===== config.mk =====
export PLATFORM = ihp-sg13g2
export DESIGN_NAME = axi4_ram_bridge_flat
export DESIGN_NICKNAME = d
export VERILOG_FILES = /design/src/rtl/axi4_ram_bridge_if.sv /design/src/rtl/axi4_ram_bridge.sv /design/src/flat_wrapper.sv
export SDC_FILE = /design/constraint.sdc
export NUM_CORES = 1
export LEC_CHECK = 0
export ABC_AREA = 1
export BUFFER_PORTS_ARGS = -buffer_cell sg13g2_buf_4
export CAP_MARGIN = 20
export CORE_ASPECT_RATIO = 0.9
export CORE_MARGIN = 20
export CORE_UTILIZATION = 28
export DETAILED_ROUTE_END_ITERATION = 8
export PLACE_DENSITY = 0.65
export SYNTH_ARGS = -nofsm -noshare
export SYNTH_HDL_FRONTEND = slang
export SYNTH_SLANG_ARGS = --single-unit

===== constraint.sdc =====
create_clock -name clk -period 6.5 [get_ports clk]
set_input_delay 0 -clock clk [delete_from_list [all_inputs] [get_ports clk]]
set_output_delay 0 -clock clk [all_outputs]
set_load 0.02 [all_outputs]

===== src/rtl/axi4_ram_bridge_if.sv =====
// AXI4 slave-port bundle (AW/W/B/AR/R) between the SoC memory port and axi4_ram_bridge.
interface axi4_ram_bridge_if #(
    parameter int ID_WIDTH = 4
);
    logic                aw_valid;
    logic                aw_ready;
    logic [ID_WIDTH-1:0] aw_id;
    logic [63:0]         aw_addr;
    logic [7:0]          aw_len;
    logic [1:0]          aw_burst;

    logic                w_valid;
    logic                w_ready;
    logic [63:0]         w_data;
    logic [7:0]          w_strb;
    logic                w_last;

    logic                b_valid;
    logic                b_ready;
    logic [ID_WIDTH-1:0] b_id;
    logic [1:0]          b_resp;

    logic                ar_valid;
    logic                ar_ready;
    logic [ID_WIDTH-1:0] ar_id;
    logic [63:0]         ar_addr;
    logic [7:0]          ar_len;
    logic [1:0]          ar_burst;

    logic                r_valid;
    logic                r_ready;
    logic [ID_WIDTH-1:0] r_id;
    logic [63:0]         r_data;
    logic [1:0]          r_resp;
    logic                r_last;

    modport master (
        output aw_valid, aw_id, aw_addr, aw_len, aw_burst,
        output w_valid, w_data, w_strb, w_last,
        output b_ready,
        output ar_valid, ar_id, ar_addr, ar_len, ar_burst,
        output r_ready,
        input  aw_ready, w_ready, b_valid, b_id, b_resp,
        input  ar_ready, r_valid, r_id, r_data, r_resp, r_last
    );

    modport slave (
        input  aw_valid, aw_id, aw_addr, aw_len, aw_burst,
        input  w_valid, w_data, w_strb, w_last,
        input  b_ready,
        input  ar_valid, ar_id, ar_addr, ar_len, ar_burst,
        input  r_ready,
        output aw_ready, w_ready, b_valid, b_id, b_resp,
        output ar_ready, r_valid, r_id, r_data, r_resp, r_last
    );
endinterface


===== src/rtl/axi4_ram_bridge.sv =====
// AXI4 burst slave to 64-bit word-indexed RAM model, one transaction at a time.
// Define AXI4_RAM_BRIDGE_RDATA_REG_EN to register RAM read data (read issued one cycle before r_valid).
module axi4_ram_bridge #(
    parameter int          ID_WIDTH  = 4,
    parameter logic [63:0] MEM_BASE  = 64'h8000_0000,
    parameter logic [63:0] MEM_BYTES = 64'h1000_0000
) (
    input  logic              clk,
    input  logic              rst_n,
    axi4_ram_bridge_if.slave  axi,
    output logic              ram_en,
    output logic [63:0]       ram_rIdx,
    input  logic [63:0]       ram_rdata,
    output logic [63:0]       ram_wIdx,
    output logic [63:0]       ram_wdata,
    output logic [63:0]       ram_wmask,
    output logic              ram_wen
);
    typedef enum logic [1:0] {IDLE, RD, WR, WRESP} state_t;

    state_t              state, state_nx;
    logic [63:0]         addr_q;
    logic [7:0]          len_q;
    logic [7:0]          cnt_q;
    logic [1:0]          burst_q;
    logic [ID_WIDTH-1:0] id_q;
    logic                err_q;
    logic                prio_rd_q;

    logic ar_hs, aw_hs, w_hs, r_hs, b_hs;
    logic in_range, last_beat;
    logic [63:0] idx;

    function automatic logic [63:0] next_addr(input logic [63:0] addr, input logic [7:0] len,
                                              input logic [1:0] burst);
        logic [60:0] word;
        logic [60:0] mask;
        word = addr[63:3];
        mask = {53'd0, len};
        if (burst == 2'd0)
            return addr;
        // WRAP only for power-of-two lengths; any other length degrades to INCR
        if (burst == 2'd2 && (len == 8'd1 || len == 8'd3 || len == 8'd7 || len == 8'd15))
            return {(word & ~mask) | ((word + 61'd1) & mask), addr[2:0]};
        return addr + 64'd8;
    endfunction

    function automatic logic [63:0] expand_strb(input logic [7:0] strb);
        logic [63:0] m;
        for (int i = 0; i < 8; i++)
            m[i*8 +: 8] = {8{strb[i]}};
        return m;
    endfunction

    assign ar_hs     = axi.ar_valid && axi.ar_ready;
    assign aw_hs     = axi.aw_valid && axi.aw_ready;
    assign w_hs      = axi.w_valid && axi.w_ready;
    assign r_hs      = axi.r_valid && axi.r_ready;
    assign b_hs      = axi.b_valid && axi.b_ready;
    assign idx       = (addr_q - MEM_BASE) >> 3;
    assign in_range  = (addr_q >= MEM_BASE) && (addr_q < MEM_BASE + MEM_BYTES);
    assign last_beat = (cnt_q == len_q);

`ifdef AXI4_RAM_BRIDGE_RDATA_REG_EN
    logic        rd_have_q;
    logic [63:0] rdata_q;
    logic [1:0]  rresp_q;

    always_ff @(posedge clk or negedge rst_n) begin
        if (!rst_n)
            rd_have_q <= 1'b0;
        else if (ar_hs || r_hs)
            rd_have_q <= 1'b0;
        else if (state == RD)
            rd_have_q <= 1'b1;
    end

    always_ff @(posedge clk) begin
        if (state == RD && !rd_have_q) begin
            rdata_q <= in_range ? ram_rdata : 64'd0;
            rresp_q <= in_range ? 2'd0 : 2'd2;
        end
    end
`endif

    always_ff @(posedge clk or negedge rst_n) begin
        if (!rst_n)
            state <= IDLE;
        else
            state <= state_nx;
    end

    always_ff @(posedge clk or negedge rst_n) begin
        if (!rst_n) begin
            err_q     <= 1'b0;
            prio_rd_q <= 1'b1;
        end else begin
            if (axi.ar_valid && axi.aw_valid && (ar_hs || aw_hs))
                prio_rd_q <= !prio_rd_q;
            if (aw_hs || b_hs)
                err_q <= 1'b0;
            else if (w_hs && (!in_range || (axi.w_last != last_beat)))
                err_q <= 1'b1;
        end
    end

    // Burst bookkeeping is only consumed after a handshake has loaded it
    always_ff @(posedge clk) begin
        if (ar_hs) begin
            id_q <= axi.ar_id; addr_q <= axi.ar_addr; len_q <= axi.ar_len;
            burst_q <= axi.ar_burst; cnt_q <= 8'd0;
        end else if (aw_hs) begin
            id_q <= axi.aw_id; addr_q <= axi.aw_addr; len_q <= axi.aw_len;
            burst_q <= axi.aw_burst; cnt_q <= 8'd0;
        end else if (r_hs || w_hs) begin
            cnt_q  <= cnt_q + 8'd1;
            addr_q <= next_addr(addr_q, len_q, burst_q);
        end
    end

    always_comb begin
        state_nx = state;
        case (state)
            IDLE:    if (ar_hs) state_nx = RD; else if (aw_hs) state_nx = WR;
            RD:      if (r_hs && last_beat) state_nx = IDLE;
            WR:      if (w_hs && last_beat) state_nx = WRESP;
            WRESP:   if (b_hs) state_nx = IDLE;
            default: state_nx = IDLE;
        endcase
    end

    always_comb begin
        axi.ar_ready = 1'b0; axi.aw_ready = 1'b0; axi.w_ready = 1'b0;
        axi.b_valid  = 1'b0; axi.b_id = '0; axi.b_resp = 2'd0;
        axi.r_valid  = 1'b0; axi.r_id = '0; axi.r_data = 64'd0; axi.r_resp = 2'd0; axi.r_last = 1'b0;
        ram_en = 1'b0; ram_wen = 1'b0; ram_rIdx = 64'd0;
        ram_wIdx = 64'd0; ram_wdata = 64'd0; ram_wmask = 64'd0;
        case (state)
            IDLE: begin
                // rst_n gate keeps readies low while reset is held
                axi.ar_ready = rst_n && (!axi.aw_valid || prio_rd_q);
                axi.aw_ready = rst_n && (!axi.ar_valid || !prio_rd_q);
            end
            RD: begin
                ram_rIdx   = idx;
                axi.r_id   = id_q;
`ifdef AXI4_RAM_BRIDGE_RDATA_REG_EN
                if (!rd_have_q) begin
                    ram_en = in_range;
                end else begin
                    axi.r_valid = 1'b1;
                    axi.r_data  = rdata_q;
                    axi.r_resp  = rresp_q;
                    axi.r_last  = last_beat;
                end
`else
                axi.r_valid = 1'b1;
                axi.r_last  = last_beat;
                if (in_range) begin
                    ram_en     = 1'b1;
                    axi.r_data = ram_rdata;
                end else begin
                    axi.r_resp = 2'd2;
                end
`endif
            end
            WR: begin
                axi.w_ready = 1'b1;
                if (axi.w_valid && in_range) begin
                    ram_en    = 1'b1;
                    ram_wen   = 1'b1;
                    ram_wIdx  = idx;
                    ram_wdata = axi.w_data;
                    ram_wmask = expand_strb(axi.w_strb);
                end
            end
            WRESP: begin
                axi.b_valid = 1'b1;
                axi.b_id    = id_q;
                axi.b_resp  = err_q ? 2'd2 : 2'd0;
            end
            default: ;
        endcase
    end
endmodule


===== src/flat_wrapper.sv =====
// flat-port wrapper written by rule: the top's interface ports become plain ports
module axi4_ram_bridge_flat 
#(
    parameter int          ID_WIDTH  = 4,
    parameter logic [63:0] MEM_BASE  = 64'h8000_0000,
    parameter logic [63:0] MEM_BYTES = 64'h1000_0000
)
  (clk, rst_n, ram_en, ram_rIdx, ram_rdata, ram_wIdx, ram_wdata, ram_wmask, ram_wen, axi_aw_valid, axi_aw_id, axi_aw_addr, axi_aw_len, axi_aw_burst, axi_w_valid, axi_w_data, axi_w_strb, axi_w_last, axi_b_ready, axi_ar_valid, axi_ar_id, axi_ar_addr, axi_ar_len, axi_ar_burst, axi_r_ready, axi_aw_ready, axi_w_ready, axi_b_valid, axi_b_id, axi_b_resp, axi_ar_ready, axi_r_valid, axi_r_id, axi_r_data, axi_r_resp, axi_r_last);
  axi4_ram_bridge_if #(.ID_WIDTH(ID_WIDTH)) axi_i ();
  input  logic clk;
  input  logic rst_n;
  output logic ram_en;
  output logic [63:0] ram_rIdx;
  input  logic [63:0] ram_rdata;
  output logic [63:0] ram_wIdx;
  output logic [63:0] ram_wdata;
  output logic [63:0] ram_wmask;
  output logic ram_wen;
  input wire logic [$bits(axi_i.aw_valid)-1:0] axi_aw_valid;
  input wire logic [$bits(axi_i.aw_id)-1:0] axi_aw_id;
  input wire logic [$bits(axi_i.aw_addr)-1:0] axi_aw_addr;
  input wire logic [$bits(axi_i.aw_len)-1:0] axi_aw_len;
  input wire logic [$bits(axi_i.aw_burst)-1:0] axi_aw_burst;
  input wire logic [$bits(axi_i.w_valid)-1:0] axi_w_valid;
  input wire logic [$bits(axi_i.w_data)-1:0] axi_w_data;
  input wire logic [$bits(axi_i.w_strb)-1:0] axi_w_strb;
  input wire logic [$bits(axi_i.w_last)-1:0] axi_w_last;
  input wire logic [$bits(axi_i.b_ready)-1:0] axi_b_ready;
  input wire logic [$bits(axi_i.ar_valid)-1:0] axi_ar_valid;
  input wire logic [$bits(axi_i.ar_id)-1:0] axi_ar_id;
  input wire logic [$bits(axi_i.ar_addr)-1:0] axi_ar_addr;
  input wire logic [$bits(axi_i.ar_len)-1:0] axi_ar_len;
  input wire logic [$bits(axi_i.ar_burst)-1:0] axi_ar_burst;
  input wire logic [$bits(axi_i.r_ready)-1:0] axi_r_ready;
  output wire logic [$bits(axi_i.aw_ready)-1:0] axi_aw_ready;
  output wire logic [$bits(axi_i.w_ready)-1:0] axi_w_ready;
  output wire logic [$bits(axi_i.b_valid)-1:0] axi_b_valid;
  output wire logic [$bits(axi_i.b_id)-1:0] axi_b_id;
  output wire logic [$bits(axi_i.b_resp)-1:0] axi_b_resp;
  output wire logic [$bits(axi_i.ar_ready)-1:0] axi_ar_ready;
  output wire logic [$bits(axi_i.r_valid)-1:0] axi_r_valid;
  output wire logic [$bits(axi_i.r_id)-1:0] axi_r_id;
  output wire logic [$bits(axi_i.r_data)-1:0] axi_r_data;
  output wire logic [$bits(axi_i.r_resp)-1:0] axi_r_resp;
  output wire logic [$bits(axi_i.r_last)-1:0] axi_r_last;
  assign axi_i.aw_valid = axi_aw_valid;
  assign axi_i.aw_id = axi_aw_id;
  assign axi_i.aw_addr = axi_aw_addr;
  assign axi_i.aw_len = axi_aw_len;
  assign axi_i.aw_burst = axi_aw_burst;
  assign axi_i.w_valid = axi_w_valid;
  assign axi_i.w_data = axi_w_data;
  assign axi_i.w_strb = axi_w_strb;
  assign axi_i.w_last = axi_w_last;
  assign axi_i.b_ready = axi_b_ready;
  assign axi_i.ar_valid = axi_ar_valid;
  assign axi_i.ar_id = axi_ar_id;
  assign axi_i.ar_addr = axi_ar_addr;
  assign axi_i.ar_len = axi_ar_len;
  assign axi_i.ar_burst = axi_ar_burst;
  assign axi_i.r_ready = axi_r_ready;
  assign axi_aw_ready = axi_i.aw_ready;
  assign axi_w_ready = axi_i.w_ready;
  assign axi_b_valid = axi_i.b_valid;
  assign axi_b_id = axi_i.b_id;
  assign axi_b_resp = axi_i.b_resp;
  assign axi_ar_ready = axi_i.ar_ready;
  assign axi_r_valid = axi_i.r_valid;
  assign axi_r_id = axi_i.r_id;
  assign axi_r_data = axi_i.r_data;
  assign axi_r_resp = axi_i.r_resp;
  assign axi_r_last = axi_i.r_last;
  axi4_ram_bridge #(.ID_WIDTH(ID_WIDTH), .MEM_BASE(MEM_BASE), .MEM_BYTES(MEM_BYTES)) u_core (.clk(clk), .rst_n(rst_n), .axi(axi_i), .ram_en(ram_en), .ram_rIdx(ram_rIdx), .ram_rdata(ram_rdata), .ram_wIdx(ram_wIdx), .ram_wdata(ram_wdata), .ram_wmask(ram_wmask), .ram_wen(ram_wen));
endmodule

==> results_dict.tcl <==
set metrics [dict create \
    synth_top_flop_cell "dfrbpq_1" \
    finalCriticalPeriod_ns 3.80 \
    drv_fanout 1 \
    metal2_length_mm 32.0 \
    netlist-cell-type-count 27 \
    synth-seq-area-share 0.297 \
    max-slew-margin-rel 0.770 \
    rsz0062_at_grt "false" \
    status "complete, but fails checks" \
    root_buffer "buf_8" \
    timing.rr.end "u_core.addr_q[61]" \
    min_to "u_core.addr_q[12]" \
    required_ns 6.68 \
    vias 10900 \
    yosys.area.top_type_share 0.297 \
    postPlaceCellArea_sq_mm 0.0232 \
    r2r-start "u_core.addr_q[3]" \
    setup_slack_ns 2.70 \
    synth-seq-cells 87 \
    max-vdd-ir-drop_mv 4.24 \
    clk_pin_slew_ns 0.03 \
    cts_tree "built" \
    min_from "axi_aw_addr[12]" \
    firstDrtPassIters 4 \
    initial_utilization 0.285 \
    clkSinkCount 87 \
    r2r_cells 17 \
    grt_pass1_wl_mm 93.1 \
    wirelength_mm 68.5 \
    criticalPathCategory "flop to flop" \
    finalClockSkew_ns 0.0110 \
    max_cap_violations 0 \
    crit_path_start_kind "flop" \
    yosys.area.top_type "dfrbpq_1" \
    syn_area_per_cell_sq_um 10.8 \
    die_y_microns 255 \
    route.detailed.drc 0 \
    io_pins 640 \
    fin_setup_tns_ns 0 \
    drv_slew 0 \
    hpwl_mm 59.9 \
    post-place-ws_ns 3.09 \
    ys_warn_count 1 \
    period_share 0.585 \
    track_usage 0.121 \
    wl_metal3_mm 34.9 \
    endpoint_kind "flop" \
    portBuffers 589 \
    clk_latency_ns 0.31 \
    grt_max_degree 17 \
    grt_pass1_vias 11300 \
    finalWeightedCongestion 0.673 \
    core_sq_mm 0.0504 \
    hold_ws_ns 0.00251 \
    synth_commonest_cells "nand2_1 (181), buf_1 (175), nor2_1 (146), inv_1 (139), nor2b_1 (139)" \
    antenna_cells 0 \
    leakagePower_nw 1760 \
    syn_inst 1327 \
    fin_util 0.515 \
    cts_setup_buffers 0 \
    nWellTaps 0 \
    antenna_found_initial 0 \
    chipWidth_microns 279 \
    globalRouteOverflowTotal 0 \
    ff2ff_setup_slack_ns 2.70 \
    critPathMaxFanout 7 \
    hold_class "input pin to flop" \
    clock_path_buffers 2 \
    wl_metal4_mm 1.39 \
    final_net_count 2398 \
    detail-route-antenna-nets 0 \
    synth_most_common_cell "nand2_1" \
    drt-vias-per-instance 5.18 \
    setup_violations 0 \
    area_growth_pct 80.7 \
    arrival_ns 3.99 \
    cts_buffers 17 \
    hold_violations 0 \
    layout-drive-gt1-share 0.293 \
    fmax_mhz 263 \
    avgRoutedWirePerCell_microns 32.6 \
    hold_depth 5 \
    netlist_area_sq_mm 0.0144 \
    finalInstanceArea_sq_mm 0.0260 \
    placementRows 56 \
    cts_max_level 4 \
    violations "fanout limit" \
    dr.first_iter.drc_count 511 \
    pwr_density_cell_mw_per_mm2 120 \
    dieArea_sq_mm 0.0710 \
    netlist_top_cells_area "dfrbpq_1 (30%), nand2_1 (9.1%), buf_1 (8.8%)" \
    tightest_slew_ns 0.576 \
]
==> where the power goes <==
part           switching, mW  internal, mW
clock network          0.195         0.373
logic                  0.752         0.633
registers              0.120          1.05
total                   1.07          2.06
==> cell families (layout without fill, tap and decap cells) <==
group / after synthesis / count (layout) / share of synthesized area
compound gates: 289 / 289 / 0.188
xor+xnor: 19 / 19 / 0.0192
buf+inv: 319 / 972 / 0.144
flops: 87 / 87 / 0.297
other cells: 2 / 127 / 0.00101
simple gates: 611 / 611 / 0.350
==> critical path, cell delays in order, from the launching register on <==
cell and delay, ns:
dfrbpq_1 0.22, nand2_2 0.09, nor3_2 0.14, nand4_1 0.33, nor3_2 0.17, nand4_1 0.45, nor3_2 0.37, nand4_1 0.34
nor3_2 0.26, nand3_1 0.38, nor2_2 0.16, nand3_1 0.12, nand2_1 0.06, nand3_1 0.07, nand2_1 0.04, nand2b_1 0.06
dlygate4sd3_1 0.39, nand2_1 0.03
==> per-stage QoR <==
step                      std cells  total power [mW]
final                          2105              3.12
after global placement         1961              2.37
after global routing           2105              3.32
after floorplan                1452              1.90
after CTS                      2101              3.12
after detailed placement       1961              2.38
==> cells in the final DEF (no fill, tap or decap), types with 11 or more instances in the layout <==
master / instances
tielo: 44
nor3_1: 19
nor2_1: 146
nand3_1: 67
nand2_1: 181
nand4_1: 15
nand2b_1: 30
buf_4: 589
dfrbpq_1: 87
dlygate4sd3_1: 118
nor2b_1: 139
o21ai_1: 137
xnor2_1: 11
tiehi: 83
a21oi_1: 130
buf_16: 16
inv_1: 148
buf_1: 97
==> how the worst max path moves through the flow <==
| stage | end | startpoint | cells after the start | slack, ns |
|---|---|---|---|---|
| 2_1_floorplan | u_core.addr_q[61] | u_core.addr_q[3] | 18 | 4.35 |
| 3_3_place_gp | u_core.addr_q[61] | u_core.addr_q[3] | 16 | 3.09 |
| 3_5_place_dp | u_core.addr_q[62] | u_core.addr_q[3] | 16 | 3.09 |
| 4_1_cts | u_core.addr_q[61] | u_core.addr_q[3] | 17 | 2.70 |
| 5_1_grt | u_core.addr_q[61] | u_core.addr_q[3] | 17 | 2.31 |
| 6_report | u_core.addr_q[61] | u_core.addr_q[3] | 17 | 2.70 |
==> what timing repair did <==
action,in CTS,in global routing
endpoints found under the setup margin,0,0
hold endpoints to repair,81,4
hold buffers,114,4
gates resized for setup,0,0
==> registers in the layout (all words and copies together) (netlist names) <==
| signal | cells |
|---|---|
| u_core.addr_q | 61 |
| u_core.burst_q | 2 |
| u_core.cnt_q | 8 |
| u_core.err_q | 1 |
| u_core.id_q | 4 |
| u_core.len_q | 8 |
| u_core.prio_rd_q | 1 |
| u_core.state | 2 |
==> per-layer routing <==
metal	part of all wire	GRT usage	up-vias
Metal1	-	-	5645
Metal2	0.47	0.257	5021
Metal3	0.51	0.225	224
Metal4	0.020	0.00175	4
Metal5	0.0030	0.00102	-
==> layout make-up <==
class,instances,area [sq um]
clock buffer,17,749
clock inverter,9,49.0
fill,3015,24400
inverter,142,778
multi-input combinational,919,8010
sequential,87,4260
tie,127,922
timing repair buffer,804,11200
No activity file was read; power rests on OpenSTA's default activity.
